`src/rtl/sci_op_scheduler.sv`:
```
// Op scheduler: buffers one-hot-mode op packets, dispatches them one at a time to
// the selected compute unit, waits for completion or timeout, and counts drops.
//
//   state  | meaning
//   -------+-------------------------------------------------------------
//   IDLE   | waiting for a queued packet; pops the FIFO head when present
//   ISSUE  | one-cycle start pulse to the selected unit, arm timeout timer
//   WAIT   | operands held; waiting for selected unit_done or timeout
//   RESP   | one-cycle done pulse, data_out already updated
module sci_op_scheduler #(
    parameter int DATA_WIDTH     = 32,
    parameter int NUM_MODES      = 4,
    parameter int RES_WIDTH      = 8,
    parameter int FIFO_DEPTH     = 4,
    parameter int TIMEOUT_CYCLES = 256
) (
    input  logic                          clk,
    input  logic                          rst_n,
    input  logic                          pkt_valid,
    input  logic [DATA_WIDTH-1:0]         op_pkt__data,
    input  logic [NUM_MODES-1:0]          op_pkt__mode,
    input  logic [RES_WIDTH-1:0]          op_pkt__res,
    output logic                          ready,
    output logic [NUM_MODES-1:0]          unit_start,
    output logic [DATA_WIDTH-1:0]         unit_data,
    output logic [RES_WIDTH-1:0]          unit_res,
    input  logic [NUM_MODES-1:0]          unit_done,
    input  logic [NUM_MODES*DATA_WIDTH-1:0] unit_result,
    output logic [DATA_WIDTH-1:0]         data_out,
    output logic                          done,
    output logic                          pkt_dropd,
    output logic [7:0]                    drop_cnt
);

    localparam int PW = $clog2(FIFO_DEPTH);
    localparam int CW = PW + 1;
    localparam int TW = $clog2(TIMEOUT_CYCLES);
    localparam int EW = DATA_WIDTH + NUM_MODES + RES_WIDTH;

    typedef enum logic [1:0] {S_IDLE, S_ISSUE, S_WAIT, S_RESP} state_t;

    state_t                 state_q, state_d;
    logic [TW-1:0]          tmr_q, tmr_d;
    logic [DATA_WIDTH-1:0]  hold_data_q, hold_data_d;
    logic [NUM_MODES-1:0]   hold_mode_q, hold_mode_d;
    logic [RES_WIDTH-1:0]   hold_res_q, hold_res_d;
    logic [DATA_WIDTH-1:0]  data_out_q, data_out_d;
    logic                   pkt_dropd_q, pkt_dropd_d;
    logic [7:0]             drop_cnt_q, drop_cnt_d;
    logic                   ready_en_q;

    logic [EW-1:0]          mem_q [FIFO_DEPTH];
    logic [PW-1:0]          wr_ptr_q, rd_ptr_q;
    logic [CW-1:0]          count_q;

    logic                   hs, mode_ok, push, pop, in_drop, to_drop;
    logic [EW-1:0]          head;
    logic [DATA_WIDTH-1:0]  sel_result;
    logic [8:0]             drop_sum;

    assign mode_ok = (op_pkt__mode != '0) &&
                     ((op_pkt__mode & (op_pkt__mode - NUM_MODES'(1))) == '0);
    assign ready   = ready_en_q && (count_q < CW'(FIFO_DEPTH));
    assign hs      = pkt_valid && ready;
    assign push    = hs && mode_ok;
    assign in_drop = hs && !mode_ok;
    assign pop     = (state_q == S_IDLE) && (count_q != '0);
    assign head    = mem_q[rd_ptr_q];

    always_ff @(posedge clk) begin
        if (push) mem_q[wr_ptr_q] <= {op_pkt__data, op_pkt__mode, op_pkt__res};
    end

    always_ff @(posedge clk or negedge rst_n) begin
        if (!rst_n) begin
            wr_ptr_q   <= '0;
            rd_ptr_q   <= '0;
            count_q    <= '0;
            ready_en_q <= 1'b0;
        end else begin
            ready_en_q <= 1'b1;
            if (push) wr_ptr_q <= wr_ptr_q + PW'(1);
            if (pop)  rd_ptr_q <= rd_ptr_q + PW'(1);
            count_q <= count_q + CW'(push) - CW'(pop);
        end
    end

    // hold_mode_q is one-hot, so at most one slice is selected
    always_comb begin
        sel_result = '0;
        for (int i = 0; i < NUM_MODES; i++) begin
            if (hold_mode_q[i]) sel_result = unit_result[i*DATA_WIDTH +: DATA_WIDTH];
        end
    end

    always_comb begin
        state_d     = state_q;
        tmr_d       = tmr_q;
        hold_data_d = hold_data_q;
        hold_mode_d = hold_mode_q;
        hold_res_d  = hold_res_q;
        data_out_d  = data_out_q;
        to_drop     = 1'b0;
        case (state_q)
            S_IDLE: begin
                if (pop) begin
                    {hold_data_d, hold_mode_d, hold_res_d} = head;
                    state_d = S_ISSUE;
                end
            end
            S_ISSUE: begin
                tmr_d   = TW'(TIMEOUT_CYCLES - 1);
                state_d = S_WAIT;
            end
            S_WAIT: begin
                if ((unit_done & hold_mode_q) != '0) begin
                    data_out_d = sel_result;
                    state_d    = S_RESP;
                end else if (tmr_q == '0) begin
                    to_drop = 1'b1;
                    state_d = S_IDLE;
                end else begin
                    tmr_d = tmr_q - TW'(1);
                end
            end
            S_RESP:  state_d = S_IDLE;
            default: state_d = S_IDLE;
        endcase
    end

    // Input drop and timeout drop in one cycle share a pulse but both count
    assign drop_sum    = {1'b0, drop_cnt_q} + 9'(in_drop) + 9'(to_drop);
    assign drop_cnt_d  = drop_sum[8] ? 8'hFF : drop_sum[7:0];
    assign pkt_dropd_d = in_drop || to_drop;

    always_ff @(posedge clk or negedge rst_n) begin
        if (!rst_n) begin
            state_q     <= S_IDLE;
            tmr_q       <= '0;
            hold_data_q <= '0;
            hold_mode_q <= '0;
            hold_res_q  <= '0;
            data_out_q  <= '0;
            pkt_dropd_q <= 1'b0;
            drop_cnt_q  <= '0;
        end else begin
            state_q     <= state_d;
            tmr_q       <= tmr_d;
            hold_data_q <= hold_data_d;
            hold_mode_q <= hold_mode_d;
            hold_res_q  <= hold_res_d;
            data_out_q  <= data_out_d;
            pkt_dropd_q <= pkt_dropd_d;
            drop_cnt_q  <= drop_cnt_d;
        end
    end

    assign unit_start = (state_q == S_ISSUE) ? hold_mode_q : '0;
    assign unit_data  = hold_data_q;
    assign unit_res   = hold_res_q;
    assign done       = (state_q == S_RESP);
    assign data_out   = data_out_q;
    assign pkt_dropd  = pkt_dropd_q;
    assign drop_cnt   = drop_cnt_q;

endmodule

```
`config.mk`:
```
export PLATFORM = asap7
export DESIGN_NAME = sci_op_scheduler
export DESIGN_NICKNAME = d
export VERILOG_FILES = /design/src/rtl/sci_op_scheduler.sv
export SDC_FILE = /design/constraint.sdc
export NUM_CORES = 1
export LEC_CHECK = 0
export BUFFER_PORTS_ARGS = -buffer_cell BUFx2_ASAP7_75t_R
export CAP_MARGIN = 20
export CORE_ASPECT_RATIO = 1.4
export CORE_MARGIN = 3
export CORE_UTILIZATION = 49
export CORNER = BC
export DETAILED_ROUTE_END_ITERATION = 7
export PLACE_DENSITY = 0.69
export SYNTH_ARGS = -nofsm -noshare
export SYNTH_HDL_FRONTEND = slang
export SYNTH_SLANG_ARGS = --single-unit
```
`constraint.sdc`:
```
# times in ps, capacitances in fF
create_clock -name clk -period 365 [get_ports clk]
set_input_delay 36.5 -clock clk [delete_from_list [all_inputs] [get_ports clk]]
set_output_delay 36.5 -clock clk [all_outputs]
set_load 2 [all_outputs]
```
Yosys cells after proc, flatten, opt, wreduce, memory -nomap -nowiden
Memory sizes are Yosys's and may differ from the RTL's. A register that Yosys moved wholly into a read port is not among the register bits.
Cells that the tools add are included.
- order comparisons: 1
- equality and inequality tests: 7
- multipliers: 0
- div/mod/pow operators: 0
- add/subtract/negate cells: 8
- mux-type cells: 18
- bitwise operators: 2
- reductions and logical operators: 20
- shifts and indexed selects: 0
- operators by type and width (kind ; count):
    $mux W32 ; 4
    $mux W8 ; 3
    $pmux W8 S2 ; 1
    $add A8 B1 Y9 ; 1
    $add A9 B1 Y9 ; 1
    $and A4 B4 Y4 ; 2
    $logic_not A8 Y1 ; 1
    $pmux W2 S4 ; 1
    $reduce_bool A4 Y1 ; 2
    $sub A8 B1 Y8 const B ; 1
    $logic_and A1 B1 Y1 ; 6
    $mux W2 ; 3
    $ne A2 B2 Y1 const B ; 3
    $reduce_and A2 Y1 ; 3
    $mux W1 ; 5
    $add A2 B1 Y2 const B ; 2
    $eq A2 B2 Y1 const B ; 2
    $logic_not A4 Y1 ; 1
    $mux W4 ; 1
    $sub A4 B1 Y4 const B ; 1
    $add A3 B1 Y3 ; 1
    $lt A3 B3 Y1 const B ; 1
    $ne A3 B3 Y1 const B ; 1
    $reduce_and A3 Y1 ; 1
    other kinds (7) ; 8
- memories: 1
- ROM bits: 0
- bits in writable memories: 176
- latch bits: 0
- output and inout bits: 87
- register bits after elaboration: 59
- input bits: 179
- word-level logic and storage cells: 66
- memories (name ; depth ; bits a word ; read ports ; clocked after Yosys merged registers in ; wr ports ; line ; text):
    mem_q ; 4 ; 44 ; 1 ; 1 ; 1 ; 52 ; logic [EW-1:0] mem_q [FIFO_DEPTH];

Longest topological paths before layout
Gate-level depths: netlist of the first run.
- depth in word-level cells: 9
- depth in mapped cells: 10
- mapped depth without buffers: 10

Worst setup path after synthesis of the first run
No wires, ideal clock.
- path kind: register -> register
- start: register tmr_q[1]
- end: register drop_cnt_q[3] (netlist: drop_cnt[3])
- buffers on the path: 0
- setup time: 14.7 ps
- data required time: 350.3 ps
- cell stages (with the launch flop): 11
- clock period less this slack: 313.7 ps
- arrival time: 298.9 ps
- setup slack: 51.3 ps
- cell sequence: DFFASRHQNx1 AND4x1 AND2x2 AND3x1 AND3x1 FAx1 OR4x1 OR3x1 INVx1 AND3x1 AO21x1
- cells in the longest elaborated chain, start to end: 6
- ends and longest elaborated chain (item ; line ; text):
    start: declaration ; 43 ; logic [TW-1:0] tmr_q, tmr_d;
    start signal: assignment ; 148 ; tmr_q <= tmr_d;
    $logic_not A8 Y1 ; 119 ; end else if (tmr_q == '0) begin
    $mux W1 ; 119 ;
    $mux W1 ; 116 ; if ((unit_done & hold_mode_q) != '0) begin
    $mux W1 ; 104 ; case (state_q)
    $add A9 B1 Y9 ; 132 ; assign drop_sum = {1'b0, drop_cnt_q} + 9'(in_drop) + 9'(to_drop);
    $mux W8 ; 133 ; assign drop_cnt_d = drop_sum[8] ? 8'hFF : drop_sum[7:0];
    named net drop_cnt_d[3] ; 49 ; logic [7:0] drop_cnt_q, drop_cnt_d;
    end signal: assignment ; 154 ; drop_cnt_q <= drop_cnt_d;
    end: declaration ; 49 ;
The timed path passes the listed nets, and every way through them passes these cells.
A chain may end at the register's enable or synchronous reset.

Worst setup path in the final report of the first run
Ends and elaborated chain as after synthesis.

==> results of run 1 <==
[stage by stage]
stage | instances | setup WS (ps) | hold slack (ps) | power (uW) | util (%)
CTS | 2124 | 33.05 | 0.03181 | 6255 | 58.49
floorplan | 1663 | 51.33 | 19.60 | 4928 | -
global route | 2132 | 20.14 | 0.1785 | 6452 | 58.64
detailed placement | 2011 | 34.86 | 36.68 | 5435 | 55.47
global placement | 2011 | 41.39 | 36.32 | 5412 | 55.47
finish | 2132 | 31.10 | 2.625 | 6241 | 58.64
[path summary, 6_finish.rpt]
check | start | endpoint | slack [ps]
worst max-delay path | tmr_q[1] | drop_cnt[3] | 31
max in group asynchronous | rst_n | unit_data[10] | 284
worst max register to register | tmr_q[1] | drop_cnt[3] | 31
min in group asynchronous | rst_n | rd_ptr_q[1] | 4
worst min register to register | mem_q[1][9] | mem_q[1][9] | 37
worst min-delay path | op_pkt__res[6] | mem_q[3][6] | 3
[power by group]
| group | leakage [uW] | internal (uW) | switching [uW] | total, uW |
|---|---|---|---|---|
| sequential | 0.0404 | 2050 | 280 | 2330 |
| clock | 0.00548 | 415 | 399 | 814 |
| combinational | 0.0848 | 1580 | 1520 | 3100 |
| total | 0.131 | 4040 | 2200 | 6240 |
[synth_stat cells (all sizes together) (6+ instances only)]
| master | count |
|---|---|
| OA21 | 150 |
| INV | 275 |
| XNOR2 | 7 |
| BUF | 117 |
| OR3 | 29 |
| DFFASRHQN | 103 |
| NOR2 | 6 |
| NAND2 | 138 |
| OA211 | 73 |
| AND2 | 10 |
| DFFHQN | 176 |
| AND3 | 174 |
| AO21 | 211 |
| AO221 | 58 |
[cells by family after synthesis]
kind of cell	count (synthesis)	synth area share (%)
other cells	1	0.02179
simple gates	372	16.48
buf+inv	392	10.94
flops	279	45.02
fa+ha+maj	3	0.2688
compound gates	504	26.54
xor+xnor	9	0.7264
[metal layers]
layer | share of wire, % | track usage [%]
M7 | 0 | 0
M6 | 0.056 | 0
M5 | 2.9 | 1.832
M4 | 14 | 3.675
M3 | 45 | 17.01
M2 | 39 | 20.57
[final cells by class]
class                      instances  area [um^2]
inverter                         275        12.04
sequential                       279        90.37
clock inverter                     3       0.2770
multi-input combinational        888        88.37
clock buffer                      22        5.424
tap                              174        5.074
timing repair buffer             387        28.94
tie                              104        4.549
fill                            2196        165.8
[placed cells by master, fill, tap and decap left out, types with 7 or more instances in the layout]
master,Yosys,final
AND2x2,10,10
AND3x1,173,173
AO21x1,148,147
AO21x2,63,64
AO221x1,58,58
BUFx16f,0,12
BUFx2,84,364
BUFx3,15,20
DFFASRHQNx1,103,103
DFFHQNx1,176,176
INVx1,274,274
NAND2x1,135,135
OA211x2,73,73
OA21x2,150,150
OR3x1,29,29
TIEHIx1,1,104
XNOR2x2,7,7
[flip-flops by register name (all words and copies together), names as in the netlist]
signal	cells
unit_data	32
data_out	32
ready_en_q	1
pkt_dropd	1
mem_q	176
rd_ptr_q	2
count_q	3
wr_ptr_q	2
tmr_q	8
drop_cnt	8
hold_mode_q	4
unit_res	8
state_q	2
[tightest hold or removal path, delay by kind of cell]
family                 cells  cell delay, ps
AO/OA/AOI/OAI              1              16
buffers and inverters      2              26
==> impl_metrics.env, run 1 <==
export IMPL_status="finished, final reports clean"
export IMPL_worstHoldPathCells=3
export IMPL_grt_start_max_net_pins=70
export IMPL_synth_top_cell_area_share_pct=25.57
export IMPL_tightest_slew_ps=153.2
export IMPL_area_growth_pct=17.10
export IMPL_fin_setup_tns_ps=0
export IMPL_fin_crit_sh_pct=91.48
export IMPL_wl_m2_mm=2.048
export IMPL_vias_per_cell=7.275
export IMPL_synthArstFlopShare_pct=36.92
export IMPL_track_usage_pct=8.841
export IMPL_die_w_um=23.11
export IMPL_cts_root_buf="BUFx8"
export IMPL_wl_m4_um=729
export IMPL_diodes=0
export IMPL_dieArea_um2=691.9
export IMPL_initial_core_util_pct=50.08
export IMPL_dp_hpwl_mm=3.533
export IMPL_clkTransAtPathRegs_ps=15
export IMPL_cp_depth=10
export IMPL_clock_skew_final_ps=5.585
export IMPL_crit_path_end_kind="flop"
export IMPL_crit_type="flop to flop"
export IMPL_synth_seq_area_share_pct=45.02
export IMPL_final_hold_violation_count=0
export IMPL_drive_gt1_share_pct=37.08
export IMPL_ff2ff_path_depth=10
export IMPL_stdcell_area_um2=235.0
export IMPL_placementRows=87
export IMPL_ir_drop_mv=7.613
export IMPL_cts_tree="built"
export IMPL_fmax_ghz=2.995
export IMPL_yosys_area_top_type="DFFHQNx1"
export IMPL_worstPathArrival_ps=383
export IMPL_synth_ff_latch_count=279
export IMPL_setup_viol=0
export IMPL_worstHoldPathType="input port to flop"
export IMPL_dpl_cell_area_um2=222.3
export IMPL_cp_top_family="simple AND/OR/NAND/NOR gates"
export IMPL_hold_buffers=88
export IMPL_slowest_stage="DFFASRHQNx1"
export IMPL_core_area_um2=400.8
export IMPL_drv_slew=0
export IMPL_postRouteAntennaNets=0
export IMPL_cts_htree_levels=1
export IMPL_crit_path_max_incr_delay_ps=56
export IMPL_grt_pass1_wl_mm=7.956
export IMPL_postCtsSetupBuffers=0
export IMPL_dr_total_vias=15511
export IMPL_wl_m3_mm=2.385
export IMPL_synth_area_per_cell_um2=0.1287
export IMPL_cellLeakagePower_uw=0.1307
export IMPL_start_kind="flop"
export IMPL_synth_ff_type="DFFHQNx1"
export IMPL_cp_cell_sequence="AND4x1 > AND2x2 > AND3x1 > AND3x1 > FAx1 > OR4x1 > OR3x1 > INVx1 > AND3x1 > AO21x1"
export IMPL_min_period_ps=333.9
export IMPL_die_y_um=29.95
export IMPL_path_buf_inv=1
export IMPL_wire_per_inst_um=2.495
export IMPL_yosysUniqueCellTypes=38
export IMPL_pin_count=266
export IMPL_syn_cell_area_um2=200.7
export IMPL_required_ps=414
export IMPL_netlist_top_cells_area="DFFHQNx1, DFFASRHQNx1, OA21x2"
export IMPL_rsz0062_at_grt="false"
export IMPL_cts_resized=0
export IMPL_cts_sinks=279
export IMPL_drtPass1Iterations=4
export IMPL_grt_overflow=0
export IMPL_grt_pass1_vias=13984
export IMPL_drc_errors=0
export IMPL_final_nets=2131
export IMPL_drt_iter0_drc=476
export IMPL_maxCapViolCount=0
export IMPL_cts_buffer_depth=3
export IMPL_wl_mm=5.319
export IMPL_place_gp_congestion=0.6103
export IMPL_clk_latency_ps=64
export IMPL_relSlewSlack_pct=52.14
export IMPL_io_buffers=265
export IMPL_path_common_cell="AND3x1"
export IMPL_yosysWarnings=1
export IMPL_synthCells=1560
export IMPL_cts_buffers=15
export IMPL_p_per_area_mw_per_mm2=26550
export IMPL_critPathMaxFanout=6
No activity file was read; power rests on OpenSTA's default activity.
==> inputs of run 2 (changes only) <==
CELL_PAD_IN_SITES_DETAIL_PLACEMENT = 0   (was default)
CELL_PAD_IN_SITES_GLOBAL_PLACEMENT = 1   (was default)
CORE_UTILIZATION = 45   (was 49)
PLACE_DENSITY = 0.79   (was 0.69)
RECOVER_POWER = 100   (was default)
==> run 2 against run 1 <==
Worst setup slack improved by 1.3 ps. Hold slack improved by 0.50 ps. Cell count rose by 1.6%. Maximum frequency rose by 0.38%. Power rose by 1.2%. Via count rose by 0.47%. Global-route usage fell by 0.43 points. Non-clock buffer count rose by 25. Clock-buffer cell count rose by 1.
==> impl_metrics.env, run 2 (synthesis results as in run 1) <==
export IMPL_final_hold_violation_count=0
export IMPL_grt_pass1_vias=13870
export IMPL_largest_register_ffs=176
export IMPL_rsz0062_at_grt="false"
export IMPL_cp_cell_sequence="AND4x1 > AND2x2 > AND3x1 > AND3x1 > FAx1 > OR4x1 > OR3x1 > INVx1 > AND3x1 > AO21x1"
export IMPL_status="finished, final reports clean"
export IMPL_drive_gt1_share_pct=37.65
export IMPL_grt_pass1_wl_mm=8.018
export IMPL_cts_root_buf="BUFx8"
export IMPL_placementRows=91
export IMPL_maxCapViolCount=0
export IMPL_fin_setup_tns_ps=0
export IMPL_drt_iter0_drc=453
export IMPL_dr_total_vias=15584
export IMPL_ir_drop_mv=7.545
export IMPL_postRouteAntennaNets=0
export IMPL_crit_type="flop to flop"
export IMPL_slowest_stage="DFFASRHQNx1"
export IMPL_cellLeakagePower_uw=0.1319
export IMPL_critPathMaxFanout=6
export IMPL_worstPathArrival_ps=384
export IMPL_placed_cells=2026
export IMPL_min_period_ps=332.6
export IMPL_setup_viol=0
export IMPL_io_buffers=265
export IMPL_regMostFlops="mem_q"
export IMPL_drc_errors=0
export IMPL_whs_ps=3.129
export IMPL_die_y_um=30.99
export IMPL_pwr_share_clk_pct=14.0
export IMPL_die_w_um=23.85
export IMPL_total_power_uw=6316
export IMPL_required_ps=416
export IMPL_seq_power_share_pct=36.8
export IMPL_final_core_utilization_pct=54.21
export IMPL_clkTransAtPathRegs_ps=14
export IMPL_core_area_um2=437.8
export IMPL_final_common_cell="BUFx2"
export IMPL_path_common_cell="AND3x1"
export IMPL_initial_core_util_pct=45.84
export IMPL_worstHoldPathType="input port to flop"
export IMPL_vias_per_cell=7.195
export IMPL_drtPass1Iterations=4
export IMPL_switching_power_uw=2209
export IMPL_clock_skew_final_ps=6.196
export IMPL_place_gp_congestion=0.5709
export IMPL_relSlewSlack_pct=7.123
export IMPL_tightest_slew_ps=297.2
export IMPL_final_nets=2156
export IMPL_p_int_uw=4107
export IMPL_fin_crit_sh_pct=91.14
export IMPL_crit_path_end_kind="flop"
export IMPL_dieArea_um2=739.1
export IMPL_fin_cells=2166
export IMPL_cts_tree="built"
export IMPL_diodes=0
export IMPL_grt_start_max_net_pins=89
export IMPL_track_usage_pct=8.409
export IMPL_p_sw_share_pct=34.97
export IMPL_start_kind="flop"
export IMPL_cts_sinks=279
export IMPL_cts_buffers=15
export IMPL_grt_overflow=0
export IMPL_pin_count=266
export IMPL_layout_common_cells="BUFx2, INVx1, DFFHQNx1"
export IMPL_wire_per_inst_um=2.514
export IMPL_fmax_ghz=3.006
export IMPL_cts_buffer_depth=3
export IMPL_crit_path_max_incr_delay_ps=56
export IMPL_area_growth_pct=18.24
export IMPL_clk_latency_ps=66
export IMPL_postCtsSetupBuffers=0
export IMPL_cts_htree_levels=1
export IMPL_dp_hpwl_mm=3.658
export IMPL_p_per_area_mw_per_mm2=26610
export IMPL_wl_mm=5.445
export IMPL_power_frac_comb_pct=49.2
export IMPL_drv_slew=0
==> run 2: cell count changes in the layout (fill, tap and decap cells not counted), sizes merged <==
cell  before  now
BUF      409  435
==> run 2: metal layers <==
layer / up-vias / track usage [%] / routed length (um)
M7: - / 0 / 0
M6: 0 / 0 / 0
M5: 0 / 1.619 / 145
M4: 105 / 3.745 / 783
M3: 1016 / 16.37 / 2476
M2: 8520 / 19.28 / 2040
M1: 5943 / - / -
==> run 2: repair_timing <==
item | 4_1_cts | 5_1_grt
hold buffers | 111 | 3
endpoints found under the hold margin | 221 | 3
gates resized for setup | 0 | 0
==> run 2: metrics by stage <==
step | setup WS, ps | area (um^2)
2_1_floorplan | 51.33 | 205.2
3_3_place_gp | 40.42 | 223.1
3_5_place_dp | 35.05 | 223.1
4_1_cts | 33.29 | 237.6
5_1_grt | 21.60 | 237.3
6_report | 32.36 | 237.3
==> run 2: final cells by class <==
class,instances,area [um^2]
Fill cell,2424,200.5
Sequential cell,279,90.37
Multi-Input combinational cell,888,88.18
Timing Repair Buffer,412,30.43
Inverter,275,12.03
Clock buffer,23,6.153
Tap cell,182,5.307
Tie cell,104,4.549
Clock inverter,3,0.3208
==> run 2: power by group through the flow <==
stage	sequential [uW]	combinational (uW)	clock [uW]
floorplan	2330	2600	0
global placement	2360	3070	0
detailed placement	2370	3080	0
CTS	2330	3130	900
global route	2350	3260	927
finish	2330	3100	885
==> run 2: final timing paths <==
kind                                      start             to  slack (ps)  cells past startpoint
worst max-delay path                   tmr_q[1]    drop_cnt[5]          32                     10
worst min-delay path            op_pkt__data[6]   mem_q[3][18]           3                      3
worst max register to register         tmr_q[1]    drop_cnt[5]          32                     10
worst min register to register      mem_q[0][9]    mem_q[0][9]          37                      1
max in group asynchronous                 rst_n  unit_data[13]         300                      3
min in group asynchronous                 rst_n    data_out[4]           7                      3
==> run 2: worst max-delay path, delay by kind of cell (launching register included) <==
family | cells | cell delay (ps)
flip-flops | 1 | 56
adder cells (fa/ha/maj) | 1 | 28
AND/OR/NAND/NOR | 7 | 205
AO/OA/AOI/OAI | 1 | 14
buffers and inverters | 1 | 14
==> inputs of run 3 (changes only) <==
CORE_ASPECT_RATIO = default   (was 1.4)
==> run 3 against run 2 <==
Die area decreased by 0.49%. First-iteration DRC count decreased by 5.5%. Critical path depth unchanged. Power increased by 2.9%. Utilization increased by 1.1 points. Worst setup slack got worse by 2.0 ps. Hold slack improved by 1.3 ps. Wire length increased by 2.6%. Sequential share of layout area decreased by 0.73 points. Register-to-register slack got worse by 2 ps. Clock-buffer cell count increased by 34. Via count increased by 3.5%. Largest power group unchanged.
==> impl_metrics.env, run 3 (synthesis results as in run 1) <==
export IMPL_rsz0062_at_grt="false"
export IMPL_die_w_um=27.12
export IMPL_p_sw_share_pct=34.71
export IMPL_pwr_share_clk_pct=14.7
export IMPL_placed_cells=1990
export IMPL_crit_type="flop to flop"
export IMPL_hold_buffers=170
export IMPL_drc_errors=0
export IMPL_grt_start_max_net_pins=80
export IMPL_clk_latency_ps=72
export IMPL_relSlewSlack_pct=9.953
export IMPL_final_hold_violation_count=0
export IMPL_die_y_um=27.12
export IMPL_drtPass1Iterations=4
export IMPL_regToRegSetupSlack_ps=30
export IMPL_wl_m3_mm=2.478
export IMPL_dpl_cell_area_um2=221.7
export IMPL_cts_htree_levels=2
export IMPL_layout_common_cells="BUFx2, INVx1, DFFHQNx1"
export IMPL_maxCapViolCount=0
export IMPL_placementRows=77
export IMPL_area_growth_pct=20.54
export IMPL_dieArea_um2=735.4
export IMPL_core_area_um2=437.8
export IMPL_setup_viol=0
export IMPL_worstHoldPathCells=4
export IMPL_worstHoldStart="op_pkt__res[7]"
export IMPL_crit_path_end_kind="flop"
export IMPL_worstPathArrival_ps=394
export IMPL_final_nets=2225
export IMPL_diodes=0
export IMPL_place_gp_congestion=0.5638
export IMPL_cellLeakagePower_uw=0.1348
export IMPL_cts_buffer_depth=3
export IMPL_drive_gt1_share_pct=40.12
export IMPL_status="finished, final reports clean"
export IMPL_seq_power_share_pct=35.9
export IMPL_cts_buffers=34
export IMPL_clock_skew_final_ps=4.541
export IMPL_regMostFlops="mem_q"
export IMPL_grt_pass1_wl_mm=8.204
export IMPL_fin_cells=2223
export IMPL_cts_resized=0
export IMPL_wl_m4_um=694
export IMPL_grt_pass1_vias=14160
export IMPL_ff2ff_path_depth=10
export IMPL_ir_drop_mv=11.29
export IMPL_start_kind="flop"
export IMPL_pin_count=266
export IMPL_track_usage_pct=8.683
export IMPL_fmax_ghz=2.988
export IMPL_tightest_slew_ps=288.1
export IMPL_dr_total_vias=16131
export IMPL_min_period_ps=334.6
export IMPL_postCtsSetupBuffers=0
export IMPL_seqCellArea_um2=90.37
export IMPL_multi_input_area_um2=88.18
export IMPL_initial_core_util_pct=45.84
export IMPL_grt_overflow=0
export IMPL_cts_tree="built"
export IMPL_reg2reg_from="tmr_q[1]"
export IMPL_postRouteAntennaNets=0
export IMPL_power_frac_comb_pct=49.4
export IMPL_fin_setup_tns_ps=0
export IMPL_p_per_area_mw_per_mm2=26850
export IMPL_whs_endpoint="mem_q[1][7]"
export IMPL_cts_sinks=279
export IMPL_required_ps=424
export IMPL_dp_hpwl_mm=3.628
export IMPL_largest_register_ffs=176
export IMPL_wl_mm=5.585
export IMPL_wire_per_inst_um=2.512
export IMPL_n_fill_cell=2403
export IMPL_r2r_end="drop_cnt[3]"
export IMPL_worstHoldPathType="input port to flop"
export IMPL_drv_slew=0
export IMPL_fin_crit_sh_pct=91.68
export IMPL_wl_m2_mm=2.138
export IMPL_drt_iter0_drc=428
export IMPL_vias_per_cell=7.256
export IMPL_stdcell_area_um2=242.0
export IMPL_critPathMaxFanout=6
export IMPL_p_int_uw=4242
export IMPL_switching_power_uw=2255
export IMPL_clkTransAtPathRegs_ps=12
export IMPL_final_common_cell="BUFx2"
export IMPL_cts_root_buf="BUFx4"
export IMPL_io_buffers=265
==> run 3: cell types whose count changed in the layout (fill, tap and decap cells not counted) <==
| cell | previous run | this run |
|---|---|---|
| BUFx8 | 6 | 31 |
| BUFx3 | 12 | 13 |
| INVx1 | 275 | 277 |
| BUFx24 | 2 | 0 |
| INVx5 | 1 | 0 |
| BUFx4 | 0 | 5 |
| INVx8 | 1 | 0 |
| BUFx2 | 399 | 457 |
| BUFx4f | 0 | 9 |
| BUFx16f | 12 | 0 |
| INVx3 | 1 | 2 |
==> run 3: through the flow <==
| step | total power [uW] | hold WS, ps | utilization [%] | worst slack, ps |
|---|---|---|---|---|
| 3_5_place_dp | 5426 | 36.83 | 50.63 | 35.76 |
| 2_1_floorplan | 4928 | 19.60 | - | 51.33 |
| 6_report | 6497 | 4.385 | 55.26 | 30.37 |
| 4_1_cts | 6513 | 0.2953 | 55.34 | 32.96 |
| 3_3_place_gp | 5404 | 36.32 | 50.63 | 39.90 |
| 5_1_grt | 6723 | 0.3089 | 55.26 | 20.51 |
==> run 3: layout make-up <==
type                       instances  area share [%]
clock buffer                      57           3.314
clock inverter                     4         0.09641
inverter                         275           4.971
multi-input combinational        888           36.44
sequential                       279           37.35
tap                              154           1.856
tie                              104           1.880
timing repair buffer             462           14.09
==> run 3: critical path, stage by stage (launching register included) <==
cell	delay, ps
DFFASRHQNx1	55
AND4x1	38
AND2x2	24
AND3x1	25
AND3x1	25
FAx1	29
OR4x1	41
OR3x1	30
INVx1	14
AND3x1	24
AO21x1	14
==> run 3: worst max path at each step <==
stage	start	end
floorplan	tmr_q[1]	drop_cnt[3]
global placement	tmr_q[1]	drop_cnt[3]
detailed placement	tmr_q[1]	drop_cnt[3]
CTS	tmr_q[1]	drop_cnt[3]
global route	tmr_q[1]	drop_cnt[3]
finish	tmr_q[1]	drop_cnt[3]
==> run 3: layer usage <==
layer | vias up | track usage, % | share of wire, %
M1 | 6096 | - | -
M2 | 8792 | 19.84 | 38
M3 | 1052 | 16.19 | 44
M4 | 185 | 3.703 | 12
M5 | 6 | 2.855 | 4.9
M6 | 0 | 0 | 0
M7 | - | 0 | 0
==> run 3: power groups by stage <==
stage               Clock, uW  Combinational, uW  Sequential [uW]
floorplan                   0               2600             2330
global placement            0               3040             2360
detailed placement          0               3060             2370
CTS                       966               3210             2330
global route             1010               3360             2360
finish                    955               3210             2330
